Note: the PDK is modified. The flow below ran on ASAP7 with modified .lib files, in which the cells' delays, pin capacitances and power were randomly rescaled. The results are therefore not those of the original ASAP7. The other PDK files (.lef, .gds, wire RC) are unchanged.

===== src/rtl/swap_arbiter.sv =====
// rtl/swap_arbiter.sv - two-requester arbiter sharing one bit-reversal unit; define SWAP_ARB_STATS_EN for grant counters
module bit_swap (
    input  logic [7:0] din,
    output logic [7:0] dout
);

    // Mirror the byte: bit i takes bit 7-i.
    always_comb begin
        dout = '0;
        for (int i = 0; i < 8; i++) begin
            dout[i] = din[7-i];
        end
    end

endmodule

module swap_arbiter #(
    parameter int PRIO_FIXED = 0,
    parameter int CNT_W      = 8
) (
    input  logic             clk,
    input  logic             rst,
    input  logic             req0_valid,
    input  logic [7:0]       req0_data,
    output logic             req0_ready,
    input  logic             req1_valid,
    input  logic [7:0]       req1_data,
    output logic             req1_ready,
    output logic             out_valid,
    output logic [7:0]       out_data,
    output logic             out_id,
    input  logic             out_ready,
    output logic [CNT_W-1:0] gnt_cnt0,
    output logic [CNT_W-1:0] gnt_cnt1
);

    typedef enum logic {EMPTY = 1'b0, FULL = 1'b1} state_t;

    state_t     state;
    state_t     state_nxt;
    logic       rr_ptr;
    logic       slot_free;
    logic       accept;
    logic       grant;
    logic [7:0] sel_data;
    logic [7:0] swapped;

    // Arbitration: lone requester always wins; contention resolved by rr_ptr or fixed priority.
    always_comb begin
        grant = 1'b0;
        if (req0_valid && req1_valid) begin
            grant = (PRIO_FIXED != 0) ? 1'b0 : rr_ptr;
        end else if (req1_valid) begin
            grant = 1'b1;
        end
        sel_data = grant ? req1_data : req0_data;
    end

    bit_swap u_swap (
        .din  (sel_data),
        .dout (swapped)
    );

    // Slot FSM: next state plus the handshake outputs that depend on it.
    always_comb begin
        state_nxt  = state;
        slot_free  = (state == EMPTY) || out_ready;
        accept     = slot_free && (req0_valid || req1_valid);
        req0_ready = accept && !grant;
        req1_ready = accept && grant;
        case (state)
            EMPTY: if (accept) state_nxt = FULL;
            FULL:  if (out_ready && !accept) state_nxt = EMPTY;
            default: state_nxt = EMPTY;
        endcase
    end

    assign out_valid = (state == FULL);

    // Slot state register.
    always_ff @(posedge clk) begin
        if (rst) begin
            state <= EMPTY;
        end else begin
            state <= state_nxt;
        end
    end

    // Result slot: loaded on every accept, held otherwise (covers stalls).
    always_ff @(posedge clk) begin
        if (rst) begin
            out_data <= 8'h00;
            out_id   <= 1'b0;
        end else if (accept) begin
            out_data <= swapped;
            out_id   <= grant;
        end
    end

    // Round-robin pointer favours the side that lost the last grant.
    always_ff @(posedge clk) begin
        if (rst) begin
            rr_ptr <= 1'b0;
        end else if (accept && (PRIO_FIXED == 0)) begin
            rr_ptr <= ~grant;
        end
    end

`ifdef SWAP_ARB_STATS_EN
    // Saturating per-side grant counters.
    always_ff @(posedge clk) begin
        if (rst) begin
            gnt_cnt0 <= '0;
            gnt_cnt1 <= '0;
        end else if (accept) begin
            if (!grant && (gnt_cnt0 != '1)) gnt_cnt0 <= gnt_cnt0 + CNT_W'(1);
            if (grant && (gnt_cnt1 != '1))  gnt_cnt1 <= gnt_cnt1 + CNT_W'(1);
        end
    end
`else
    assign gnt_cnt0 = '0;
    assign gnt_cnt1 = '0;
`endif

endmodule


===== config.mk =====
export PLATFORM = asap7
export DESIGN_NAME = swap_arbiter
export DESIGN_NICKNAME = d
export VERILOG_FILES = /design/src/rtl/swap_arbiter.sv
export SDC_FILE = /design/constraint.sdc
export NUM_CORES = 1
export LEC_CHECK = 0
export BC_NLDM_LIB_FILES = /design/modified/asap7sc7p5t_AO_RVT_FF_nldm_211120.lib /design/modified/asap7sc7p5t_INVBUF_RVT_FF_nldm_220122.lib /design/modified/asap7sc7p5t_OA_RVT_FF_nldm_211120.lib /design/modified/asap7sc7p5t_SIMPLE_RVT_FF_nldm_211120.lib /design/modified/asap7sc7p5t_SEQ_RVT_FF_nldm_220123.lib
export BUFFER_PORTS_ARGS = -buffer_cell BUFx2_ASAP7_75t_R
export CORE_UTILIZATION = 42
export CORNER = BC
export DETAILED_ROUTE_END_ITERATION = 12
export PLACE_DENSITY = 0.79
export RECOVER_POWER = 25
export SETUP_SLACK_MARGIN = 50.0
export SYNTH_ARGS = -nofsm -noshare
export SYNTH_HDL_FRONTEND = slang
export SYNTH_SLANG_ARGS = --single-unit

===== constraint.sdc =====
# times in ps, capacitances in fF
create_clock -name clk -period 120 [get_ports clk]
set_input_delay 24 -clock clk [delete_from_list [all_inputs] [get_ports clk]]
set_output_delay 24 -clock clk [all_outputs]
set_load 1 [all_outputs]

===== asap7_excerpts/config.mk =====
# Excerpt of asap7/config.mk
# A value set with ?= is a default, which the design's own settings replace.
export DONT_USE_CELLS          = *x1p*_ASAP7* *xp*_ASAP7*
export DONT_USE_CELLS          += SDF* ICG*
export IO_PLACER_H             ?= M4
export IO_PLACER_V             ?= M5
export MIN_ROUTING_LAYER       ?= M2
export MIN_CLK_ROUTING_LAYER   ?= M4
export MAX_ROUTING_LAYER       ?= M7

===== asap7_excerpts/tech.lef =====
# Excerpt of asap7/lef/asap7_tech_1x_201209.lef
LAYER M2
  TYPE ROUTING ;
  DIRECTION HORIZONTAL ;
  WIDTH 0.018 ;
  PITCH 0.045 0.036 ;
END M2
LAYER M3
  TYPE ROUTING ;
  DIRECTION VERTICAL ;
  PITCH 0.036 ;
  WIDTH 0.018 ;
END M3
LAYER M4
  TYPE ROUTING ;
  DIRECTION HORIZONTAL ;
  PITCH 0.048 ;
  WIDTH 0.024 ;
END M4
LAYER M5
  TYPE ROUTING ;
  DIRECTION VERTICAL ;
  PITCH 0.048 ;
  WIDTH 0.024 ;
END M5
LAYER M6
  TYPE ROUTING ;
  DIRECTION HORIZONTAL ;
  PITCH 0.064 ;
  WIDTH 0.032 ;
END M6
LAYER M7
  TYPE ROUTING ;
  DIRECTION VERTICAL ;
  PITCH 0.064 ;
  WIDTH 0.032 ;
  TYPE ROUTING ;
  DIRECTION VERTICAL ;
END M7
# Excerpt of asap7/lef/asap7sc7p5t_28_R_1x_220121a.lef
SITE asap7sc7p5t
  CLASS CORE ;
  SIZE 0.054 BY 0.270 ;
END asap7sc7p5t

===== asap7_excerpts/setRC.tcl =====
# Excerpt of asap7/setRC.tcl
# Resistance in kohm and capacitance in fF, per um of wire. Final timing uses extracted values instead.
set_layer_rc -layer M2 -resistance 4.62311E-02 -capacitance 1.84542E-01
set_layer_rc -layer M3 -resistance 3.63251E-02 -capacitance 1.53955E-01
set_layer_rc -layer M4 -resistance 2.03083E-02 -capacitance 1.89434E-01
set_layer_rc -layer M5 -resistance 1.93005E-02 -capacitance 1.71593E-01
set_layer_rc -layer M6 -resistance 1.18619E-02 -capacitance 1.76146E-01
set_layer_rc -layer M7 -resistance 1.25311E-02 -capacitance 1.47030E-01
set_wire_rc -signal -resistance 3.23151E-02 -capacitance 1.73323E-01
set_wire_rc -clock -resistance 5.13971E-02 -capacitance 1.44549E-01

===== asap7_excerpts/modified/cells.lib =====
/* Modified .lib (not the original ASAP7 values) */
/* Excerpt of the modified library that the flow read. It holds, for a selection of cell families,
   the type with the most instances after synthesis. It also covers part of the worst setup path
   after layout. Some of that path's arcs have their delay table, with only the index points near
   the path's slews and loads. The other tables are samples, cut to their first index points. Units
   and nominal conditions, the same in each file, are given once. Everything else is left out. */
/* /design/modified/asap7sc7p5t_AO_RVT_FF_nldm_211120.lib (modified) */
library (asap7sc7p5t_AO_RVT_FF_nldm_211120) {
  delay_model : table_lookup;
  capacitive_load_unit (1,ff);
  leakage_power_unit : "1pW";
  time_unit : "1ps";
  voltage_unit : "1V";
  nom_voltage : 0.77;
  lu_table_template (delay_template_7x7_x1) {
    variable_1 : input_net_transition;
    variable_2 : total_output_net_capacitance;
  }
  cell (AO32x1_ASAP7_75t_R) {
    area : 0.11664;
    leakage_power () {
      value : 43.7666;
    }
    pin (Y) {
      direction : output;
      function : "(A1 * A2 * A3) + (B1 * B2)";
      timing () {
        related_pin : "A1";
        timing_sense : positive_unate;
        timing_type : combinational;
        cell_rise (delay_template_7x7_x1) {
          index_1 ("5, 10, 20");
          index_2 ("0.72, 1.44, 2.88");
          values ( \
            "21.2289, 24.6168, 30.388", \
            "22.943, 26.3235, 32.1047", \
            "26.3893, 29.7639, 35.5542" \
          );
        }
      }
    }
    pin (A1) {
      direction : input;
      capacitance : 0.455865;
      rise_capacitance : 0.451847;
      fall_capacitance : 0.455865;
    }
    pin (A2) {
      direction : input;
      capacitance : 0.385184;
      rise_capacitance : 0.385184;
      fall_capacitance : 0.382438;
    }
    pin (A3) {
      direction : input;
      capacitance : 0.424307;
      rise_capacitance : 0.424307;
      fall_capacitance : 0.421342;
    }
    pin (B1) {
      direction : input;
      capacitance : 0.398445;
      rise_capacitance : 0.39783;
      fall_capacitance : 0.398445;
    }
    pin (B2) {
      direction : input;
      capacitance : 0.363333;
      rise_capacitance : 0.363333;
      fall_capacitance : 0.359123;
    }
  }
}
/* /design/modified/asap7sc7p5t_INVBUF_RVT_FF_nldm_220122.lib (modified) */
library (asap7sc7p5t_INVBUF_RVT_FF_nldm_211120) {
  lu_table_template (delay_template_7x7_x1) {
    variable_1 : input_net_transition;
    variable_2 : total_output_net_capacitance;
  }
  power_lut_template (power_template_7x7_x1) {
    variable_1 : input_transition_time;
    variable_2 : total_output_net_capacitance;
  }
  cell (BUFx2_ASAP7_75t_R) {
    area : 0.0729;
    leakage_power () {
      value : 58.2757;
    }
    pin (Y) {
      direction : output;
      function : "A";
      internal_power () {
        related_pin : "A";
        rise_power (power_template_7x7_x1) {
          index_1 ("5, 10, 20");
          index_2 ("1.44, 2.88");
          values ( \
            "0.22756, 0.237945", \
            "0.220749, 0.229791", \
            "0.214965, 0.221283" \
          );
        }
      }
    }
    pin (A) {
      direction : input;
      capacitance : 0.663598;
      rise_capacitance : 0.663598;
      fall_capacitance : 0.663212;
    }
  }
  cell (BUFx3_ASAP7_75t_R) {
    area : 0.08748;
    pin (Y) {
      direction : output;
      function : "A";
      timing () {
        related_pin : "A";
        timing_sense : positive_unate;
        timing_type : combinational;
        cell_fall (delay_template_7x7_x1) {
          index_1 ("5, 10, 20, 40");
          index_2 ("1.44, 2.88");
          values ( \
            "11.4448, 12.9586", \
            "12.9618, 14.4768", \
            "15.8611, 17.3724", \
            "20.1695, 21.8019" \
          );
        }
      }
    }
    pin (A) {
      direction : input;
      capacitance : 0.79754;
      rise_capacitance : 0.797371;
      fall_capacitance : 0.79754;
    }
  }
  cell (INVx1_ASAP7_75t_R) {
    area : 0.04374;
    leakage_power () {
      value : 17.9389;
    }
    pin (Y) {
      direction : output;
      function : "!A";
      timing () {
        related_pin : "A";
        timing_sense : negative_unate;
        timing_type : combinational;
        cell_rise (delay_template_7x7_x1) {
          index_1 ("5, 10");
          index_2 ("0.72, 1.44");
          values ( \
            "3.96401, 5.47127", \
            "5.09206, 6.75476" \
          );
        }
      }
    }
    pin (A) {
      direction : input;
      capacitance : 0.711065;
      rise_capacitance : 0.711025;
      fall_capacitance : 0.711065;
    }
  }
}
/* /design/modified/asap7sc7p5t_OA_RVT_FF_nldm_211120.lib (modified) */
library (asap7sc7p5t_OA_RVT_FF_nldm_211120) {
  lu_table_template (delay_template_7x7_x1) {
    variable_1 : input_net_transition;
    variable_2 : total_output_net_capacitance;
  }
  power_lut_template (power_template_7x7_x1) {
    variable_1 : input_transition_time;
    variable_2 : total_output_net_capacitance;
  }
  cell (OA21x2_ASAP7_75t_R) {
    area : 0.10206;
    leakage_power () {
      value : 47.3572;
    }
    pin (Y) {
      direction : output;
      function : "(A1 * B) + (A2 * B)";
      timing () {
        related_pin : "A1";
        timing_sense : positive_unate;
        timing_type : combinational;
        cell_fall (delay_template_7x7_x1) {
          index_1 ("5, 10");
          index_2 ("1.44, 2.88, 5.76");
          values ( \
            "11.7223, 13.4373, 16.2788", \
            "12.4584, 14.1699, 17.0131" \
          );
        }
      }
      internal_power () {
        related_pin : "B";
        when : "(!A1 * A2)";
        rise_power (power_template_7x7_x1) {
          index_1 ("5, 10");
          index_2 ("1.44, 2.88");
          values ( \
            "0.232155, 0.242899", \
            "0.225847, 0.235877" \
          );
        }
      }
    }
    pin (A1) {
      direction : input;
      capacitance : 0.51942;
      rise_capacitance : 0.512501;
      fall_capacitance : 0.51942;
    }
    pin (A2) {
      direction : input;
      capacitance : 0.544732;
      rise_capacitance : 0.544732;
      fall_capacitance : 0.544674;
    }
    pin (B) {
      direction : input;
      capacitance : 0.53451;
      rise_capacitance : 0.53451;
      fall_capacitance : 0.528572;
    }
  }
}
/* /design/modified/asap7sc7p5t_SIMPLE_RVT_FF_nldm_211120.lib (modified) */
library (asap7sc7p5t_SIMPLE_RVT_FF_nldm_250407) {
  lu_table_template (delay_template_7x7) {
    variable_1 : input_net_transition;
    variable_2 : total_output_net_capacitance;
  }
  cell (AND2x2_ASAP7_75t_R) {
    area : 0.08748;
    cell_leakage_power : 59.4032;
    leakage_power () {
      value : 59.4032;
    }
    pin (Y) {
      direction : output;
      function : "(A * B)";
      timing () {
        related_pin : "A";
        timing_sense : positive_unate;
        timing_type : combinational;
        cell_rise (delay_template_7x7) {
          index_1 ("5, 10");
          index_2 ("1.44, 2.88");
          values ( \
            "12.1676, 14.2511", \
            "12.9798, 15.0613" \
          );
        }
      }
    }
    pin (A) {
      direction : input;
      capacitance : 0.588148;
      rise_capacitance : 0.588148;
      fall_capacitance : 0.576405;
    }
    pin (B) {
      direction : input;
      capacitance : 0.600091;
      rise_capacitance : 0.599185;
      fall_capacitance : 0.600091;
    }
  }
  cell (NAND2x2_ASAP7_75t_R) {
    area : 0.1458;
    cell_leakage_power : 83.2468;
    leakage_power () {
      value : 83.2468;
    }
    pin (Y) {
      direction : output;
      function : "(!A) + (!B)";
      timing () {
        related_pin : "A";
        timing_sense : negative_unate;
        timing_type : combinational;
        cell_rise (delay_template_7x7) {
          index_1 ("5, 10, 20");
          index_2 ("1.44, 2.88");
          values ( \
            "8.6265, 10.8863", \
            "10.4705, 12.7439", \
            "13.6922, 16.4135" \
          );
        }
      }
    }
    pin (A) {
      direction : input;
      capacitance : 2.47693;
      rise_capacitance : 2.47693;
      fall_capacitance : 2.4027;
    }
    pin (B) {
      direction : input;
      capacitance : 2.62168;
      rise_capacitance : 2.61718;
      fall_capacitance : 2.62168;
    }
  }
  cell (NOR2x1_ASAP7_75t_R) {
    area : 0.08748;
    cell_leakage_power : 33.4872;
    leakage_power () {
      value : 33.4872;
    }
    pin (Y) {
      direction : output;
      function : "(!A * !B)";
      timing () {
        related_pin : "A";
        timing_sense : negative_unate;
        timing_type : combinational;
        cell_rise (delay_template_7x7) {
          index_1 ("5, 10");
          index_2 ("0.72, 1.44, 2.88");
          values ( \
            "5.07968, 6.49394, 9.26006", \
            "5.9921, 7.4515, 10.2315" \
          );
        }
      }
    }
    pin (A) {
      direction : input;
      capacitance : 0.882446;
      rise_capacitance : 0.852728;
      fall_capacitance : 0.882446;
    }
    pin (B) {
      direction : input;
      capacitance : 0.894394;
      rise_capacitance : 0.894394;
      fall_capacitance : 0.892806;
    }
  }
  cell (OR3x1_ASAP7_75t_R) {
    area : 0.08748;
    cell_leakage_power : 40.7718;
    leakage_power () {
      value : 40.7718;
    }
    pin (Y) {
      direction : output;
      function : "(A) + (B) + (C)";
      timing () {
        related_pin : "A";
        timing_sense : positive_unate;
        timing_type : combinational;
        cell_rise (delay_template_7x7) {
          index_1 ("5, 10, 20");
          index_2 ("0.72, 1.44");
          values ( \
            "12.3821, 14.962", \
            "14.1263, 16.7095", \
            "16.5089, 19.1292" \
          );
        }
      }
    }
    pin (A) {
      direction : input;
      capacitance : 0.522956;
      rise_capacitance : 0.522956;
      fall_capacitance : 0.521974;
    }
    pin (B) {
      direction : input;
      capacitance : 0.49055;
      rise_capacitance : 0.481168;
      fall_capacitance : 0.49055;
    }
    pin (C) {
      direction : input;
      capacitance : 0.517014;
      rise_capacitance : 0.50653;
      fall_capacitance : 0.517014;
    }
  }
  cell (TIELOx1_ASAP7_75t_R) {
    area : 0.04374;
    cell_leakage_power : 1.11913;
    leakage_power () {
      value : 1.11913;
    }
    pin (L) {
      direction : output;
      function : "0";
    }
  }
}
/* /design/modified/asap7sc7p5t_SEQ_RVT_FF_nldm_220123.lib (modified) */
library (asap7sc7p5t_SEQ_RVT_FF_nldm_220123) {
  lu_table_template (delay_template_7x7) {
    variable_1 : input_net_transition;
    variable_2 : total_output_net_capacitance;
  }
  power_lut_template (passive_power_template_7x1) {
    variable_1 : input_transition_time;
  }
  cell (DFFHQNx1_ASAP7_75t_R) {
    area : 0.2916;
    leakage_power () {
      value : 73.842;
    }
    pin (QN) {
      direction : output;
      function : "IQN";
      timing () {
        related_pin : "CLK";
        timing_sense : non_unate;
        timing_type : rising_edge;
        cell_fall (delay_template_7x7) {
          index_1 ("10, 20, 40");
          index_2 ("1.44, 2.88, 5.76, 11.52");
          values ( \
            "30.6, 35.3379, 42.6023, 54.7079", \
            "32.8271, 37.56, 44.8268, 56.9572", \
            "36.0425, 40.7743, 48.0409, 60.1628" \
          );
        }
      }
    }
    pin (CLK) {
      direction : input;
      capacitance : 0.605532;
      rise_capacitance : 0.600241;
      fall_capacitance : 0.605532;
      internal_power () {
        when : "(!D * !QN)";
        fall_power (passive_power_template_7x1) {
          index_1 ("5, 10");
          values ( \
            "0.788333, 0.78197" \
          );
        }
      }
    }
    pin (D) {
      direction : input;
      capacitance : 0.720766;
      rise_capacitance : 0.720766;
      fall_capacitance : 0.718337;
    }
    ff (IQN,IQNN) {
      clocked_on : "CLK";
      next_state : "!D";
    }
  }
}

# results with the modified .lib
## Use of the excerpt's cells after synthesis

Instances and area:

| cell type | number | total area (um^2) |
|---|---|---|
| BUFx2 | 18 | 1.312 |
| OA21x2 | 13 | 1.327 |
| INVx1 | 13 | 0.569 |
| DFFHQNx1 | 11 | 3.208 |
| AO32x1 | 8 | 0.933 |
| AND2x2 | 4 | 0.350 |
| NAND2x2 | 1 | 0.146 |
| NOR2x1 | 1 | 0.087 |
| OR3x1 | 1 | 0.087 |
| TIELOx1 | 1 | 0.044 |
| other types (2) | 9 | 1.079 |
| total | 80 | 9.142 |

## Slew, load and delay along the final worst setup path

With extracted wires. A load is pins plus wire; the timer also models wire resistance, so a delay can differ from the table's value at that load.

| start of the path | value |
|---|---|
| path type | register to output |
| clock arrival at the launching flip-flop | 28.9 ps |

Arcs:

| cell type | arc | transitions | input wire delay (ps) | input transition (ps) | fanout | load capacitance (fF) | cell delay (ps) | output arrival (ps) |
|---|---|---|---|---|---|---|---|---|
| DFFHQNx1 | CLK to QN | rise to fall | 0.0 | 16.1 | 2 | 3.55 | 38.3 | 67.1 |
| BUFx3 | A to Y | fall to fall | 0.2 | 23.6 | 2 | 1.88 | 17.0 | 84.3 |
| OA21x2 | A1 to Y | fall to fall | 0.2 | 6.7 | 2 | 1.46 | 12.0 | 96.5 |
| BUFx3 | A to Y | fall to fall | 0.1 | 5.8 | 1 | 1.13 | 11.4 | 107.9 |

| end of the path | value |
|---|---|
| arrival | 108.0 ps |
| required time | 96.0 ps |
| path slack | -12.0 ps |

# results with the modified .lib
==> results.toml <==
[status]
status = "finished, violations left"
failed_checks = "negative setup slack"

[cells_and_area]
finalInstanceArea_um2 = 13.5
layout_commonest_cell = "BUFx2"
fillers = 109
final_cells = 157
final_cell_mix = "BUFx2 (26), BUFx3 (18), TIELOx1 (16)"
fin_nets = 147
fin_util_pct = 67.9
area_delta_synth_final_pct = 47.2
seq_area_um2 = 3.21
antenna_cells = 0
multiInputGateArea_um2 = 4.16
drive_gt1_share_pct = 59.2

[timing]
fin_skew_ps = 1.27
slew_headroom_pct = 88.1
final_hold_viol_count = 0
finalSetupViolations = 3
fmax_ghz = 7.57
setup_ws_ps = -12.0
drv_slew = 0
timing.hold.ws_ps = 19.3
min_period_ps = 132
worst_slew_pin_slew_ps = 38.0
period_share_pct = 110
rsz0062_at_grt = "true"

[detailed_routing]
wl_m2_um = 81
avgViaCountPerCell = 5.61
drc = 0
vias = 881
antenna_left = 0
routedWlPerCell_um = 1.49
dr_wl_m4_um = 27
drtPass1Iterations = 2
first_iter_violations = 10
wl_m3_um = 104
routed_wl_um = 234

[global_route]
grt_max_degree = 12
grt_pass1_wl_um = 353
grt_overflow = 0
grt_usage_pct = 6.50
grt_pass1_vias = 824

[place]
hpwlAfterDp_um = 162
port-buffer-count = 32
dpl.cell_count = 142
gp_congestion = 0.466
post_dp_cell_area_um2 = 11.8

[synthesis]
syn_inst = 80
ys_top_cells_by_area = "DFFHQNx1 (35%), OA21x2 (15%), BUFx2 (14%), AO32x1 (10%), OA211x2 (10%)"
ys_warn_count = 1
synth_top_cell_by_area = "DFFHQNx1"
syn_area_um2 = 9.14
ys_types = 12
synth.top_cell.area_share_pct = 35.1
seq_area_frac_synth_pct = 35.1
avgSynthCellArea_um2 = 0.114
ys_ff_latch = 11

[min_path]
whs_path_depth = 3
min_to = "out_data[4]"
min-delay-start = "rst"
hold_path_class = "primary input to register"

[setup_path]
required_ps = 96
crit_path_max_incr_delay_ps = 38
crit_type = "register to output pin"
worstPathArrival_ps = 108
cp_cell_sequence = "BUFx3 -> OA21x2 -> BUFx3"
worstPathMaxFanout = 2
critPathLaunch = "rr_ptr"
r2r-end = "out_data[3]"
critical_path.slowest_cell = "DFFHQNx1"
reg2regPathDepth = 5
r2r-start = "out_valid"
crit_path_start_kind = "register"
worstSetupEndpointType = "output pin"
path_common_cell = "BUFx3"
r2r_slack_ps = 2

[die]
io-pin-count = 49
die_x_um = 6.67
rows = 16
dieHeight_um = 6.67
start_util_pct = 46.1
dieArea_um2 = 44.4
core_area_um2 = 19.8

[power]
power_density_nw_per_um2 = 28500
leakage_nw = 4.28
ir_drop_v = 0.00878

[clock_network]
cts.sinks = 11
tritoncts = "done"
clk_pin_slew_worst_paths_ps = 17
htreeDepth = 1
clock-root-buffer = "BUFx2"
clockBufferDepth = 2
cts_buffers = 3
clock_latency_ps = 29

[job]
cap_violations = 0
==> registers in the layout, summed over array words and instances (netlist names) <==
signal / count
out_id: 1
rr_ptr: 1
out_valid: 1
out_data: 8
==> per-stage QoR <==
stage	setup WS, ps	TNS (ps)	power [mW]
final	-12.0	-24.2	0.384
after global routing	-14.7	-30.9	0.392
after CTS	-11.8	-24.1	0.379
after detailed placement	11.3	0	0.264
after global placement	12.0	0	0.263
after floorplan	21.7	0	0.241
==> power breakdown <==
part,switching (mW),internal [mW]
Combinational,0.0474,0.0687
Clock,0.0550,0.0448
Sequential,0.00460,0.163
Total,0.107,0.277
==> Yosys cell counts, drive strengths merged <==
| library cell | instances |
|---|---|
| BUF | 18 |
| INV | 13 |
| OA21 | 13 |
| DFFHQN | 11 |
| AO32 | 8 |
| OA211 | 8 |
| AND2 | 4 |
| NAND2 | 1 |
| NOR2 | 1 |
| OAI22 | 1 |
| OR3 | 1 |
| TIELO | 1 |
==> worst max-delay path, delay by kind of cell, from the launching register on <==
kind	cells	cell delay, ps
flip-flops	1	38
buffers and inverters	2	28
AO/OA/AOI/OAI	1	12
==> worst max-delay path by stage <==
stage | to
after floorplan | out_data[0]
after global placement | req1_ready
after detailed placement | req1_ready
after CTS | req1_ready
after global routing | req0_ready
final | req0_ready
==> what timing repair did <==
item,CTS,global route
hold buffers,0,0
endpoints found under the setup margin,23,23
pin swaps,9,6
setup buffers,8,2
gates cloned,1,0
gates resized for setup,16,2
hold endpoints to repair,0,0
==> area by class of cell <==
type                    count  share of cell area, %
multi-input cells          38                   30.9
well taps                  32                   6.93
tie cells                  16                   5.20
clock buffers               4                   2.17
inverters                  13                   4.33
repair buffers             43                   26.7
flip-flops and latches     11                   23.8
==> routing by layer <==
layer	global-route usage, %	part of all wire (%)	up-vias
M1	-	-	340
M2	12.7	35	429
M3	12.5	44	81
M4	2.23	12	31
M5	4.67	9.0	0
M6	0	0	0
M7	0	0	-
==> kinds of logic after synthesis <==
kind of cell	Yosys count	synth area share [%]
buf+inv	31	20.6
other cells	1	0.478
flops	11	35.1
compound gates	30	36.5
simple gates	7	7.34
Power figures use the tool's default switching activity.
